==> config.mk <==
export PLATFORM = ihp-sg13g2
export DESIGN_NAME = fir_driver
export DESIGN_NICKNAME = d
export VERILOG_FILES = /design/src/rtl/fir_pkg.sv /design/src/rtl/sample_fifo.sv /design/src/rtl/fir_driver.sv
export SDC_FILE = /design/constraint.sdc
export NUM_CORES = 1
export LEC_CHECK = 0
export CAP_MARGIN = 5
export CELL_PAD_IN_SITES_DETAIL_PLACEMENT = 1
export CELL_PAD_IN_SITES_GLOBAL_PLACEMENT = 1
export CORE_AREA = 30 30 209 212
export CTS_BUF_LIST = sg13g2_buf_8
export CTS_CLUSTER_DIAMETER = 30
export CTS_CLUSTER_SIZE = 7
export DETAILED_ROUTE_END_ITERATION = 10
export DIE_AREA = 0 0 239 242
export DONT_BUFFER_PORTS = 1
export PLACE_DENSITY_LB_ADDON = 0.1
export SYNTH_ARGS = -nofsm -noshare
export SYNTH_HDL_FRONTEND = slang
export SYNTH_HIERARCHICAL = 1
export SYNTH_SLANG_ARGS = --single-unit
==> constraint.sdc <==
create_clock -name ck -period 1.9 [get_ports ck]
set_input_delay 0.19 -clock ck [delete_from_list [all_inputs] [get_ports ck]]
set_output_delay 0.19 -clock ck [all_outputs]
set_load 0.02 [all_outputs]
==> src/rtl/fir_pkg.sv <==
// Shared types and constants for the FIR stream driver and its FIFO.
package fir_pkg;

  typedef logic signed [15:0] sample_t;

  typedef enum logic [1:0] {
    IDLE,
    ISSUE,
    WAIT,
    CAPTURE
  } driver_state_t;

  // Cycles from the FIR input_ready pulse to its output_ready pulse.
  localparam int FIR_LATENCY = 18;

endpackage

==> src/rtl/sample_fifo.sv <==
// Small synchronous FIFO, zero-latency head (pop_data shows the oldest entry).
// Pushes while full and pops while empty are ignored; full/empty come from a registered count.
module sample_fifo #(
  parameter int WIDTH = 16,
  parameter int DEPTH = 4
) (
  input  logic             ck,
  input  logic             rst_n,
  input  logic             push,
  input  logic [WIDTH-1:0] push_data,
  input  logic             pop,
  output logic [WIDTH-1:0] pop_data,
  output logic             full,
  output logic             empty
);

  localparam int AW    = (DEPTH > 1) ? $clog2(DEPTH) : 1;
  localparam int CNT_W = AW + 1;

  logic [WIDTH-1:0] r_mem [DEPTH];
  logic [AW-1:0]    r_wr_ptr;
  logic [AW-1:0]    r_rd_ptr;
  logic [CNT_W-1:0] r_count;
  logic             w_push;
  logic             w_pop;

  assign full     = (r_count == CNT_W'(DEPTH));
  assign empty    = (r_count == '0);
  assign w_push   = push && !full;
  assign w_pop    = pop && !empty;
  assign pop_data = r_mem[r_rd_ptr];

  always_ff @(posedge ck) begin
    if (w_push) begin
      r_mem[r_wr_ptr] <= push_data;
    end
  end

  // DEPTH is a power of two, so the pointers wrap by plain overflow.
  always_ff @(posedge ck or negedge rst_n) begin
    if (!rst_n) begin
      r_wr_ptr <= '0;
      r_rd_ptr <= '0;
      r_count  <= '0;
    end else begin
      if (w_push) begin
        r_wr_ptr <= r_wr_ptr + AW'(1);
      end
      if (w_pop) begin
        r_rd_ptr <= r_rd_ptr + AW'(1);
      end
      case ({w_push, w_pop})
        2'b10:   r_count <= r_count + CNT_W'(1);
        2'b01:   r_count <= r_count - CNT_W'(1);
        default: r_count <= r_count;
      endcase
    end
  end

endmodule

==> src/rtl/fir_driver.sv <==
// Paces buffered samples into the FIR pulse protocol and returns results on valid/ready.
// Head sample to m_valid is 21 cycles; m_ready low stalls the result in CAPTURE, then the FIFO fills and s_ready drops.
module fir_driver
  import fir_pkg::*;
#(
  parameter int WIDTH   = 16,
  parameter int DEPTH   = 4,
  parameter int TIMEOUT = 31
) (
  input  logic             ck,
  input  logic             rst_n,
  input  logic [WIDTH-1:0] s_data,
  input  logic             s_valid,
  output logic             s_ready,
  output logic [WIDTH-1:0] fir_in,
  output logic             fir_input_ready,
  input  logic [WIDTH-1:0] fir_out,
  input  logic             fir_output_ready,
  output logic [WIDTH-1:0] m_data,
  output logic             m_valid,
  input  logic             m_ready,
  output logic             busy,
  output logic             timeout_err,
  input  logic             clear_err
);

  localparam int CW = $clog2(TIMEOUT + 1);

  driver_state_t    r_state;
  logic [CW-1:0]    r_cnt;
  logic [WIDTH-1:0] r_fir_in;
  logic             r_input_ready;
  logic [WIDTH-1:0] r_m_data;
  logic             r_m_valid;
  logic             r_timeout_err;

  logic [WIDTH-1:0] w_fifo_head;
  logic             w_fifo_full;
  logic             w_fifo_empty;
  logic             w_push;
  logic             w_pop;

  assign s_ready = !w_fifo_full;
  assign w_push  = s_valid && s_ready;
  assign w_pop   = (r_state == IDLE) && !w_fifo_empty;

  sample_fifo #(
    .WIDTH (WIDTH),
    .DEPTH (DEPTH)
  ) u_fifo (
    .ck        (ck),
    .rst_n     (rst_n),
    .push      (w_push),
    .push_data (s_data),
    .pop       (w_pop),
    .pop_data  (w_fifo_head),
    .full      (w_fifo_full),
    .empty     (w_fifo_empty)
  );

  always_ff @(posedge ck or negedge rst_n) begin
    if (!rst_n) begin
      r_state       <= IDLE;
      r_cnt         <= '0;
      r_fir_in      <= '0;
      r_input_ready <= 1'b0;
      r_m_data      <= '0;
      r_m_valid     <= 1'b0;
      r_timeout_err <= 1'b0;
    end else begin
      r_input_ready <= 1'b0;
      if (clear_err) begin
        r_timeout_err <= 1'b0;
      end
      if (m_ready) begin
        r_m_valid <= 1'b0;
      end
      // Later assignments below override the clears above: set/reload wins.
      case (r_state)
        IDLE: begin
          if (!w_fifo_empty) begin
            r_fir_in      <= w_fifo_head;
            r_input_ready <= 1'b1;
            r_state       <= ISSUE;
          end
        end
        ISSUE: begin
          r_cnt   <= '0;
          r_state <= WAIT;
        end
        WAIT: begin
          if (fir_output_ready) begin
            r_state <= CAPTURE;
          end else if (r_cnt == CW'(TIMEOUT)) begin
            r_timeout_err <= 1'b1;
            r_state       <= IDLE;
          end else begin
            r_cnt <= r_cnt + CW'(1);
          end
        end
        CAPTURE: begin
          // No new issue can start from here, so fir_out stays put while stalled.
          if (!r_m_valid || m_ready) begin
            r_m_data  <= fir_out;
            r_m_valid <= 1'b1;
            r_state   <= IDLE;
          end
        end
        default: r_state <= IDLE;
      endcase
    end
  end

  assign fir_in          = r_fir_in;
  assign fir_input_ready = r_input_ready;
  assign m_data          = r_m_data;
  assign m_valid         = r_m_valid;
  assign busy            = (r_state != IDLE);
  assign timeout_err     = r_timeout_err;

endmodule

Word level (Yosys, flattened, before mapping)
Memories as Yosys holds them, arrays and structs flattened. A register that Yosys moved wholly into a read port is not among the register bits.
Cells that the tools add are included.
{"block": "op_classes", "addsub": 5, "multipliers": 0, "div": 0, "n_lt_le_gt_ge": 0, "eq_ne": 12, "shift": 0, "n_mux": 20, "bitwise_logic": 1, "reduce_logical": 18}
{"cell": "$mux W1", "count": 11}
{"cell": "$mux W5", "count": 2}
{"cell": "$pmux W5 S2", "count": 1}
{"cell": "$mux W2", "count": 4}
{"cell": "$ne A2 B2 Y1 const B", "count": 4}
{"cell": "$pmux W2 S4", "count": 1}
{"cell": "$eq A2 B2 Y1 const B", "count": 3}
{"cell": "$pmux W3 S2", "count": 1}
{"cell": "$reduce_and A3 Y1", "count": 2}
{"cell": "$reduce_bool A2 Y1", "count": 3}
{"cell": "$add A5 B1 Y5 const B", "count": 1}
{"cell": "$eq A5 B5 Y1 const B", "count": 1}
{"cell": "$add A2 B1 Y2 const B", "count": 2}
{"cell": "$eq A2 B1 Y1 const B", "count": 2}
{"cell": "$logic_and A1 B1 Y1", "count": 4}
{"cell": "$logic_not A1 Y1", "count": 4}
{"cell": "$reduce_and A2 Y1", "count": 2}
{"cell": "$add A3 B1 Y3 const B", "count": 1}
{"cell": "$eq A3 B3 Y1 const B", "count": 1}
{"cell": "$logic_not A3 Y1", "count": 1}
{"cell": "$ne A3 B3 Y1 const B", "count": 1}
{"cell": "$sub A3 B1 Y3 const B", "count": 1}
{"cell": "$logic_not A2 Y1", "count": 1}
{"cell": "$logic_or A1 B1 Y1", "count": 1}
{"cell": "$not A1 Y1", "count": 1}
{"block": "totals", "register_bits": 33, "latchBits": 0, "ram_bits": 64, "mem_bits_ro": 0, "input_bits": 38, "word_cells": 66, "memories": 1}
{"memory": "u_fifo.r_mem", "words": 4, "width": 16, "rd": 1, "rd_ports_with_merged_regs": 1, "write_ports": 1, "line_no": "sample_fifo.sv:20", "source": "logic [WIDTH-1:0] r_mem [DEPTH];"}

Logic depth before layout (Yosys ltp)
Gate-level depths: netlist (run 1).
{"block": "logic_depth", "word_depth": 6, "depth_mapped": 10}

By module
Netlist (run 1), hierarchy kept.
{"mod": "sample_fifo", "n_inst": 1, "cells_each": 203, "area_each_um2": 5916.8}
{"mod": "fir_driver", "n_inst": 1, "cells_each": 124, "area_each_um2": 3202.4}

Least setup slack after synthesis (run 1)
Ideal clock, no wire load.
{"block": "synth_timing", "path_kind": "register to register", "start": "register u_fifo.r_count[0]", "end": "memory u_fifo.r_mem[0][10]", "setup_ps": 122, "arrival_time_ps": 1340, "t_required_ps": 1778, "path_slack_ps": 438, "path_stages_with_launch": 11, "n_path_buf": 3, "synth_period_minus_slack_ps": 1462, "cell_sequence": "dfrbpq_1 buf_16 nor2_2 nand2_2 inv_4 nor2b_1 buf_8 inv_1 nor4_2 buf_8 mux2_1"}
{"block": "synth_between", "elab_chain_len": 6}
{"item": "from (decl)", "line_no": "sample_fifo.sv:23", "source": "logic [CNT_W-1:0] r_count;"}
{"item": "from (signal assigned)", "line_no": "sample_fifo.sv:53", "source": "2'b10: r_count <= r_count + CNT_W'(1);"}
{"item": "from (signal assigned)", "line_no": "sample_fifo.sv:54", "source": "2'b01: r_count <= r_count - CNT_W'(1);"}
{"item": "from (signal assigned)", "line_no": "sample_fifo.sv:55", "source": "default: r_count <= r_count;"}
{"item": "$eq A3 B3 Y1", "line_no": "sample_fifo.sv:27", "source": "assign full = (r_count == CNT_W'(DEPTH));"}
{"item": "via w_fifo_full", "line_no": "fir_driver.sv:38", "source": "logic w_fifo_full;"}
{"item": "$logic_not A1 Y1", "line_no": "fir_driver.sv:43", "source": "assign s_ready = !w_fifo_full;"}
{"item": "$logic_and A1 B1 Y1", "line_no": "fir_driver.sv:44", "source": "assign w_push = s_valid && s_ready;"}
{"item": "via w_push", "line_no": "fir_driver.sv:40", "source": "logic w_push;"}
{"item": "$logic_and A1 B1 Y1", "line_no": "sample_fifo.sv:29", "source": "assign w_push = push && !full;"}
{"item": "$mux W1", "line_no": "sample_fifo.sv:34", "source": "if (w_push) begin"}
{"item": "$mux W1 (implied by the code)", "line_no": "sample_fifo.sv:35", "source": "r_mem[r_wr_ptr] <= push_data;"}
{"item": "to (decl)", "line_no": "sample_fifo.sv:20"}
The timed path passes the listed nets, and every way through them passes these cells.

Final worst setup path (run 1)
{"block": "layout_timing", "start": "register u_fifo.r_count[2]", "end": "memory u_fifo.r_mem[1][11]"}
Same word-level chain as after synthesis.

==> flow_summary.ini, run 1 <==
[status]
status = complete, but fails checks
violations = max-fanout violations

[clock_tree]
htreeDepth = 5
clkTransAtPathRegs_ps = 20
cts_setup_buffers = 0
cts_tree = built
cts.sinks = 113
insertion_delay_ps = 300
cts_root_buf = buf_8
clk_path_buf_depth = 3
numCtsBuffers = 49

[global_routing]
grtUsageTotal = 0.04360
grt_pass1_wl_mm = 27.15
grt_pass1_vias = 3402
antenna_found_initial = 0
overflow = 0
grt_max_degree = 46

[drt]
drt-total-wl_mm = 18.93
wire_per_inst_um = 37.33
dr.first_iter.drc_count = 122
drtAntennaViolNets = 0
dr.pass1.iters = 3
drc = 0
viasPerCell = 5.919
vias = 3001

[cells_and_area]
drive_gt1_frac = 0.1637
fin_nets = 532
diodes = 0
layoutNonFillerInstCount = 507
area_delta_synth_final_pct = 25.29
layout.area.seq_sq_mm = 0.005536
fillCellCount = 2100
fin_util = 0.3527
final_area_sq_mm = 0.01143
multi_input_area_sq_mm = 0.003184

[setup_path]
rrSetupSlack_ps = 400
cp_slowest_cell = buf_1
path_cells = nand2_2, inv_4, nor2b_1, buf_1, nand2_1, nor3_2, buf_1, mux2_1
cpLargestDelayFamily = buffers and inverters
crit_fanout = 8
crit_required_ps = 2080
path_class = reg -> reg
path_common_cell = buf_1
cp.arrival_ps = 1680
end_kind = flop
cp-start-kind = flop
slowest_delay_ps = 260
cp.buffers_inverters = 3

[timing]
final_hold_viol_count = 0
finClkSkew_ps = 5.403
fin_crit_ps = 1501
tns_ps = 0
rsz0062_at_grt = false
final_max_slew_viol_count = 0
drv_fanout = 1
tightestPinTransition_ps = 336.3
timing.fmax_mhz = 666.3
finalSetupViolations = 0
slew_headroom = 0.8659
period_share = 0.7899

[logic_synthesis]
synth_cell_types = 34
syn_inst = 327
ys_seq_area_frac = 0.6070
syn_area_sq_mm = 0.009119
ys_ff_latch = 113
yosys_warnings = 4
netlist.area_leader.share = 0.6070
yosys-top-cells-area = dfrbpq_1 (61%), mux2_1 (16%), mux4_1 (6.7%), mux2_2 (4.2%), buf_8 (2.1%)
synth_top_area_cell = dfrbpq_1
synth_area_per_cell_sq_um = 27.89

[placement]
io_buffers = 0
dp_cells = 396
globalplace.congestion = 0.5329
post_dp_cell_area_sq_mm = 0.009420
hpwl_mm = 12.68

[pwr]
power_density_mw_per_mm2 = 936.9
pwr-share-comb = 0.217
leakagePower_nw = 1368
p_int_mw = 8.257
switchingPower_mw = 2.447
seq_power_share = 0.523
clockPowerShare = 0.260
vdd_ir_drop_max_mv = 8.100
power_mw = 10.70
swShare = 0.2285

[flow_run]
maxCapViolations = 0

[die]
io_pins = 75
die-area_sq_mm = 0.05784
row_count = 48
design.core.area_sq_mm = 0.03240
fp.dieW_um = 239
tapCellCount = 0
initial_utilization = 0.2815
die-height_um = 242

[worst_hold_path]
worstHoldPathType = in -> async
-- state kept, by name, summed over array words and instances (netlist names), 2 cells and up --
| signal | cells |
|---|---|
| r_state | 2 |
| m_data | 16 |
| u_fifo/r_mem | 64 |
| fir_in | 16 |
| u_fifo/r_count | 3 |
| u_fifo/r_wr_ptr | 2 |
| u_fifo/r_rd_ptr | 2 |
| r_cnt | 5 |
-- through the flow --
step / hold slack (ps) / setup slack (ps)
2_1_floorplan: 279.0 / 438.0
3_3_place_gp: 295.0 / 409.2
3_5_place_dp: 306.0 / 399.3
4_1_cts: 0.2390 / 388.9
5_1_grt: -1.745 / 231.2
6_report: 1.380 / 399.1
-- Yosys cell counts, drive strengths merged --
cell type	instances
dfrbpq	113
mux2	98
buf	17
mux4	16
nand2	10
inv	9
nor2	8
nand2b	7
a221oi	6
nor3	6
o21ai	6
a21oi	5
nor2b	4
xnor2	4
nand3	3
nor4	3
a21o	2
and2	2
nand4	2
or2	2
and3	1
and4	1
nand3b	1
tiehi	1
-- worst register-to-register path, stage delays in order (launching register included) --
cell,delay (ps)
dfrbpq_1,230
nand2_2,80
inv_4,50
nor2b_1,80
buf_1,190
nand2_1,130
nor3_2,130
buf_1,270
mux2_1,220
-- routing by layer --
layer   vias to the layer above  wire, um  share of wire  track usage
Metal1                     1587         -              -            -
Metal2                     1410      9754           0.52      0.09979
Metal3                        4      9165           0.48      0.07691
Metal4                        0         6        0.00032            0
Metal5                        -         0              0            0
-- final cells by class --
cell class / instances / area share
clock buffers: 49 / 0.1012
clock inverters: 15 / 0.007146
inverters: 9 / 0.004764
multi-input cells: 187 / 0.2787
flip-flops and latches: 113 / 0.4845
tie cells: 64 / 0.04065
repair buffers: 70 / 0.08306
-- layout by cell type, fill, tap and decap left out, types with 2 or more instances in the layout --
| cell | count |
|---|---|
| and2_1 | 2 |
| nor2_2 | 3 |
| o21ai_1 | 6 |
| tiehi | 64 |
| nand3_1 | 3 |
| mux2_2 | 19 |
| buf_2 | 4 |
| nor2_1 | 5 |
| nand2b_1 | 7 |
| nor3_1 | 5 |
| nor2b_1 | 4 |
| a21oi_1 | 5 |
| dlygate4sd3_1 | 47 |
| xnor2_1 | 4 |
| a21o_1 | 2 |
| mux4_1 | 16 |
| nand2_1 | 8 |
| nand2_2 | 2 |
| buf_1 | 18 |
| nand4_1 | 2 |
| buf_8 | 49 |
| a221oi_1 | 6 |
| mux2_1 | 79 |
| inv_1 | 23 |
| dfrbpq_1 | 113 |
| nor4_2 | 2 |
-- kinds of logic after synthesis --
group / count (synthesis) / share of synthesized area
buf+inv: 26 / 0.04298
simple gates: 50 / 0.05392
flops: 113 / 0.6070
compound gates: 19 / 0.02328
other cells: 1 / 0.0007959
mux: 114 / 0.2656
xor+xnor: 4 / 0.006367
-- power by group through the flow --
stage                     Sequential [mW]  Clock [mW]  Combinational [mW]
after floorplan                      5.38           0                2.10
after global placement               5.67           0                2.25
after detailed placement             5.66           0                2.28
after CTS                            5.64        2.82                2.33
after global routing                 5.73        2.97                2.55
final                                5.59        2.79                2.32
-- repair_timing --
action	4_1_cts	5_1_grt
hold buffers	19	28
gates resized for setup	0	0
endpoints found under the hold margin	29	38
-- path summary, 6_finish.rpt --
kind | end | startpoint | depth (start not counted)
setup / recovery | u_fifo/r_mem[1][11] | u_fifo/r_count[2] | 8
hold / removal | m_data[14] | rst_n | 0
setup reg to reg | u_fifo/r_mem[1][11] | u_fifo/r_count[2] | 8
hold reg to reg | m_valid | r_state[1] | 2
max in group asynchronous | m_data[1] | rst_n | 1
min in group ck | timeout_err | clear_err | 2
Note: power is estimated with default switching activity, not from simulation.
==> run 2, diff against run 1 <==
==> constraint.sdc (replaced) <==
create_clock -name ck -period 1.45 [get_ports ck]
set_input_delay 0.145 -clock ck [delete_from_list [all_inputs] [get_ports ck]]
set_output_delay 0.145 -clock ck [all_outputs]
set_load 0.02 [all_outputs]
==> run 2 against run 1 <==
The run still ends with max-fanout violations unresolved. Sequential power up 31%. Flip-flop and latch count unchanged. Sequential share of layout area is 0.26 points higher. First-iteration DRC count shrank 0.82%. Final cell count fell by 0.99%. Global-route usage decreased by 0.17 points. Power is 31% higher. Largest cell class unchanged. Largest power group unchanged. Highest routed layer unchanged.
==> flow_summary.ini, run 2 (synthesis results as in run 1) <==
[global_routing]
grt_max_degree = 50
antenna_found_initial = 0
grt_pass1_vias = 3401
grtUsageTotal = 0.04195
overflow = 0
grt_pass1_wl_mm = 26.24

[clock_tree]
cts_root_buf = buf_8
cts.sinks = 113
cts_resized = 0
cts_tree = built
clk_path_buf_depth = 3
cts_setup_buffers = 0
clkTransAtPathRegs_ps = 20
numCtsBuffers = 49
htreeDepth = 5
insertion_delay_ps = 300

[die]
design.core.area_sq_mm = 0.03240
die-area_sq_mm = 0.05784
fp.dieW_um = 239
tapCellCount = 0
die-height_um = 242
row_count = 48
io_pins = 75
initial_utilization = 0.2815

[setup_path]
path_class = reg -> reg
path_common_cell = buf_1
end_kind = flop
cp.arrival_ps = 1490
crit_required_ps = 1630
rrSetupSlack_ps = 140
reg2regPathDepth = 8
path_cells = nor2_2, nand2_2, inv_4, nor2b_1, buf_1, nand4_1, buf_1, mux2_1
slowest_delay_ps = 240
cp_slowest_cell = buf_1
cp-start-kind = flop
crit_fanout = 7
timing.rr.end = u_fifo/r_mem[3][3]
r2r-start = u_fifo/r_count[0]

[worst_hold_path]
worstHoldStart = fir_output_ready
hold_depth = 3
min_delay_worst_endpoint = r_cnt[0]
worstHoldPathType = in -> reg

[status]
status = complete, but fails checks
violations = max-fanout violations

[drt]
wl_metal4_um = 54
highest_layer = Metal4
wire_per_inst_um = 35.41
vias = 3002
dr.pass1.iters = 4
viasPerCell = 5.980
drt-total-wl_mm = 17.78
wl_metal3_mm = 8.740
metal2_length_mm = 8.981
drc = 0
drtAntennaViolNets = 0
dr.first_iter.drc_count = 121

[cells_and_area]
most-common-layout-cells = dfrbpq_1 (113), mux2_1 (79), tiehi (64)
registers.top_by_ff_count = u_fifo/r_mem
layoutNonFillerInstCount = 502
mostFrequentLayoutCell = dfrbpq_1
drive_gt1_frac = 0.1793
area_delta_synth_final_pct = 24.61
largest_reg_flops = 64
fin_nets = 527
diodes = 0

[timing]
timing.fmax_mhz = 760.5
finalSetupViolations = 0
final_hold_viol_count = 0
final_max_slew_viol_count = 0
fin_crit_ps = 1315
tns_ps = 0
slew_headroom = 0.8540
drv_fanout = 3
rsz0062_at_grt = false
hold_ws_ps = 48.89
period_share = 0.9068
tightestPinTransition_ps = 366.0
finClkSkew_ps = 4.232

[placement]
globalplace.congestion = 0.5261
io_buffers = 0
dp_cells = 401
hpwl_mm = 12.26

[pwr]
clockPowerShare = 0.259
switchingPower_mw = 3.195
leakagePower_nw = 1368
seq_power_share = 0.520
swShare = 0.2274
p_int_mw = 10.85
pwr-share-comb = 0.221
vdd_ir_drop_max_mv = 6.375
power_density_mw_per_mm2 = 1236

[flow_run]
maxCapViolations = 0
## run 2: changes by cell type in the layout (fill, tap and decap cells not counted)
cell / previous run / this run
buf_1: 18 / 17
buf_4: 1 / 3
buf_2: 4 / 7
dlygate4sd3_1: 47 / 36
buf_16: 0 / 1
buf_8: 49 / 50
## run 2: worst max-delay path by stage
| stage | cells past startpoint | to | from | slack, ps |
|---|---|---|---|---|
| detailed placement | 8 | u_fifo/r_mem[3][3] | u_fifo/r_count[0] | 120 |
| global route | 8 | u_fifo/r_mem[3][3] | u_fifo/r_count[0] | 0.8 |
| global placement | 8 | u_fifo/r_mem[3][4] | u_fifo/r_count[0] | 130 |
| CTS | 8 | u_fifo/r_mem[3][3] | u_fifo/r_count[0] | 110 |
| finish | 8 | u_fifo/r_mem[3][3] | u_fifo/r_count[0] | 140 |
| floorplan | 10 | u_fifo/r_mem[0][10] | u_fifo/r_count[0] | 30 |
## run 2: repair_timing
action,in CTS,in global routing
hold buffers,35,2
hold endpoints to repair,120,13
endpoints found under the setup margin,0,0
## run 2: power by group through the flow
stage | Clock, mW | Sequential, mW | Combinational, mW
floorplan | 0 | 7.05 | 2.75
global placement | 0 | 7.41 | 3.00
detailed placement | 0 | 7.40 | 3.04
CTS | 3.71 | 7.37 | 3.14
global route | 3.89 | 7.48 | 3.37
finish | 3.64 | 7.31 | 3.10
## run 2: worst max-delay path, delay by kind of cell (launching register included)
kind	cells	cell delay, ps
muxes	1	180
buffers and inverters	3	460
DFF	1	190
and+or+nand+nor	4	360
## run 2: metal layers
layer	GRT usage	vias up
Metal5	0	-
Metal4	0	0
Metal3	0.07456	9
Metal2	0.09525	1419
Metal1	-	1574
## run 2: area by class of cell
type                       instances  area (sq um)
timing repair buffer              65         887.2
sequential                       113          5536
clock inverter                    15         81.65
fill                            2107         21030
clock buffer                      49          1156
multi-input combinational        187          3184
tie                               64         464.5
inverter                           9         54.43
## run 2: stage by stage
stage               setup slack (ps)  utilization  total power, mW  area [sq um]
floorplan                      32.07            -            9.805          9576
CTS                            106.1       0.3488            14.22         11300
detailed placement             116.3       0.2930            10.44          9493
global route                  0.8075       0.3508            14.75         11360
global placement               127.5       0.2930            10.41          9493
finish                         135.1       0.3508            14.05         11360
==> run 3, diff against run 2 <==
--- a/config.mk
+++ b/config.mk
@@ -8,15 +8,14 @@
 export CAP_MARGIN = 5
 export CELL_PAD_IN_SITES_DETAIL_PLACEMENT = 1
 export CELL_PAD_IN_SITES_GLOBAL_PLACEMENT = 1
-export CORE_AREA = 30 30 209 212
+export CORE_AREA = 30 30 208 211
 export CTS_BUF_LIST = sg13g2_buf_8
 export CTS_CLUSTER_DIAMETER = 30
 export CTS_CLUSTER_SIZE = 7
 export DETAILED_ROUTE_END_ITERATION = 10
-export DIE_AREA = 0 0 239 242
+export DIE_AREA = 0 0 238 241
 export DONT_BUFFER_PORTS = 1
 export PLACE_DENSITY_LB_ADDON = 0.1
 export SYNTH_ARGS = -nofsm -noshare
 export SYNTH_HDL_FRONTEND = slang
-export SYNTH_HIERARCHICAL = 1
 export SYNTH_SLANG_ARGS = --single-unit
==> run 3 against run 2 <==
The run still ends with max-fanout violations unresolved. Flip-flop and latch count did not move. Sequential share of layout area is 0.58 points higher. Largest power group unchanged. Clock power about the same. Core utilization is 0.51 points higher. Setup slack improved by 46 ps. Sequential power is essentially flat. Synthesized cell count is 3.1% lower. Clock skew about the same. Critical path depth down 1. Hold slack got worse by 22 ps. Global-route usage is 0.096 points higher. Via count fell by 1.3%. Largest cell class unchanged. Critical path type unchanged.
==> flow_summary.ini, run 3 <==
[die]
io_pins = 75
initial_utilization = 0.2856
die-area_sq_mm = 0.05736
die-height_um = 241
design.core.area_sq_mm = 0.03155
fp.dieW_um = 238
tapCellCount = 0
row_count = 47

[setup_path]
crit_required_ps = 1630
cp-start-kind = flop
end_kind = flop
path_class = reg -> reg
cp.arrival_ps = 1450
crit_fanout = 7

[logic_synthesis]
synth_top_area_cell = dfrbpq_1
syn_area_sq_mm = 0.009012
ys_ff_latch = 113
synth_area_per_cell_sq_um = 28.43
synth_common_cells = dfrbpq_1 (113), mux2_1 (84), mux4_1 (16)
yosys_warnings = 1
ys_seq_area_frac = 0.6143
synth_flop_cell = dfrbpq_1
netlist.area_leader.share = 0.6143
yosys-top-cells-area = dfrbpq_1 (61%), mux2_1 (17%), mux4_1 (6.8%), mux2_2 (2.7%), buf_16 (1.5%)
synth_most_common_cell = dfrbpq_1
syn_inst = 317
synth_cell_types = 30

[drt]
highest_layer = Metal4
wl_metal4_um = 3
dr.pass1.iters = 4
drtAntennaViolNets = 0
wl_metal3_mm = 8.871
dr.first_iter.drc_count = 52
metal2_length_mm = 9.392
drt-total-wl_mm = 18.27
wire_per_inst_um = 36.83
drc = 0
viasPerCell = 5.974
vias = 2963

[clock_tree]
clkTransAtPathRegs_ps = 30
clk_path_buf_depth = 3
numCtsBuffers = 49
cts_tree = built
cts.sinks = 113
insertion_delay_ps = 300
htreeDepth = 5
cts_resized = 0
cts_root_buf = buf_8

[cells_and_area]
drive_gt1_frac = 0.1532
final_area_sq_mm = 0.01123
mostFrequentLayoutCell = dfrbpq_1
largest_reg_flops = 64
layoutNonFillerInstCount = 496
fin_util = 0.3559
registers.top_by_ff_count = u_fifo.r_mem
area_delta_synth_final_pct = 24.60
diodes = 0
fin_nets = 521
most-common-layout-cells = dfrbpq_1 (113), mux2_1 (84), tiehi (64)

[timing]
tns_ps = 0
finalSetupViolations = 0
final_max_slew_viol_count = 0
final_hold_viol_count = 0
fin_crit_ps = 1268
hold_ws_ps = 26.93
finClkSkew_ps = 4.002
slew_headroom = 0.8702
timing.fmax_mhz = 788.4
tightestPinTransition_ps = 325.4
period_share = 0.8748
post-route-worst-setup-slack_ps = 181.6
drv_fanout = 1
rsz0062_at_grt = false

[pwr]
vdd_ir_drop_max_mv = 12.08
power_mw = 13.84
power_density_mw_per_mm2 = 1232
leakagePower_nw = 1327

[placement]
dp_cells = 385
globalplace.congestion = 0.5423
hpwl_mm = 12.03
post_dp_cell_area_sq_mm = 0.009308
place_ws_ps = 82.52
io_buffers = 0

[flow_run]
maxCapViolations = 0

[status]
status = complete, but fails checks
violations = max-fanout violations

[global_routing]
overflow = 0
grt_pass1_vias = 3352
grt_max_degree = 33
antenna_found_initial = 0
grtUsageTotal = 0.04291
grt_pass1_wl_mm = 26.87

[worst_hold_path]
worstHoldPathType = in -> reg
run 3: cell count changes after synthesis, moves of 3 or more:
cell / delta
buf_8: -4
nand2b_1: -3
o21ai_1: -3
mux2_2: -7
nor2b_1: +5
mux2_1: +5
buf_4: +9
inv_1: -5
run 3: final timing paths:
kind | startpoint | endpoint | slack (ps) | cells after the start
max | u_fifo.r_count[1] | u_fifo.r_mem[0][6] | 180 | 7
min | fir_output_ready | r_state[1] | 30 | 2
max reg2reg | u_fifo.r_count[1] | u_fifo.r_mem[0][6] | 180 | 7
min reg2reg | u_fifo.r_wr_ptr[1] | u_fifo.r_wr_ptr[1] | 310 | 1
max in group asynchronous | rst_n | m_data[4] | 240 | 5
min in group asynchronous | rst_n | u_fifo.r_rd_ptr[1] | 550 | 2
run 3: layout make-up:
cell class,count,area (sq um)
repair buffers,71,909.0
tie cells,64,464.5
flip-flops and latches,113,5536
clock buffers,49,1156
multi-input cells,181,3066
inverters,3,16.33
clock inverters,15,81.65
fillers,2040,20320
run 3: logic make-up after synthesis:
| kind of cell | count (synthesis) | share of synthesized area |
|---|---|---|
| multiplexers | 112 | 0.2633 |
| XOR/XNOR | 5 | 0.008053 |
| buffers and inverters | 22 | 0.04469 |
| AND/OR/NAND/NOR | 48 | 0.04933 |
| AO/OA/AOI/OAI | 16 | 0.01953 |
| other | 1 | 0.0008053 |
| flip-flops | 113 | 0.6143 |
run 3: power breakdown:
group	total, mW	internal [mW]	switching [mW]
registers	7.30	6.35	0.950
clock network	3.66	2.50	1.16
logic	2.88	1.88	1.00
total	13.8	10.7	3.11
run 3: per-layer routing:
metal / global-route usage / vias to the layer above
Metal4: 0 / 0
Metal1: - / 1550
Metal5: 0 / -
Metal2: 0.09947 / 1410
Metal3: 0.07470 / 3
run 3: repair_timing:
action                                  CTS  global route
endpoints found under the hold margin   115             1
hold buffers                             36             1
endpoints found under the setup margin    0             9
setup buffers                             0             1
run 3: worst max-delay path: stages (launching register included):
cell      delay, ps
dfrbpq_1        230
nor2_2           70
nand2_2          80
buf_1           190
nand3_1          80
buf_4           110
buf_1           170
mux2_1          200
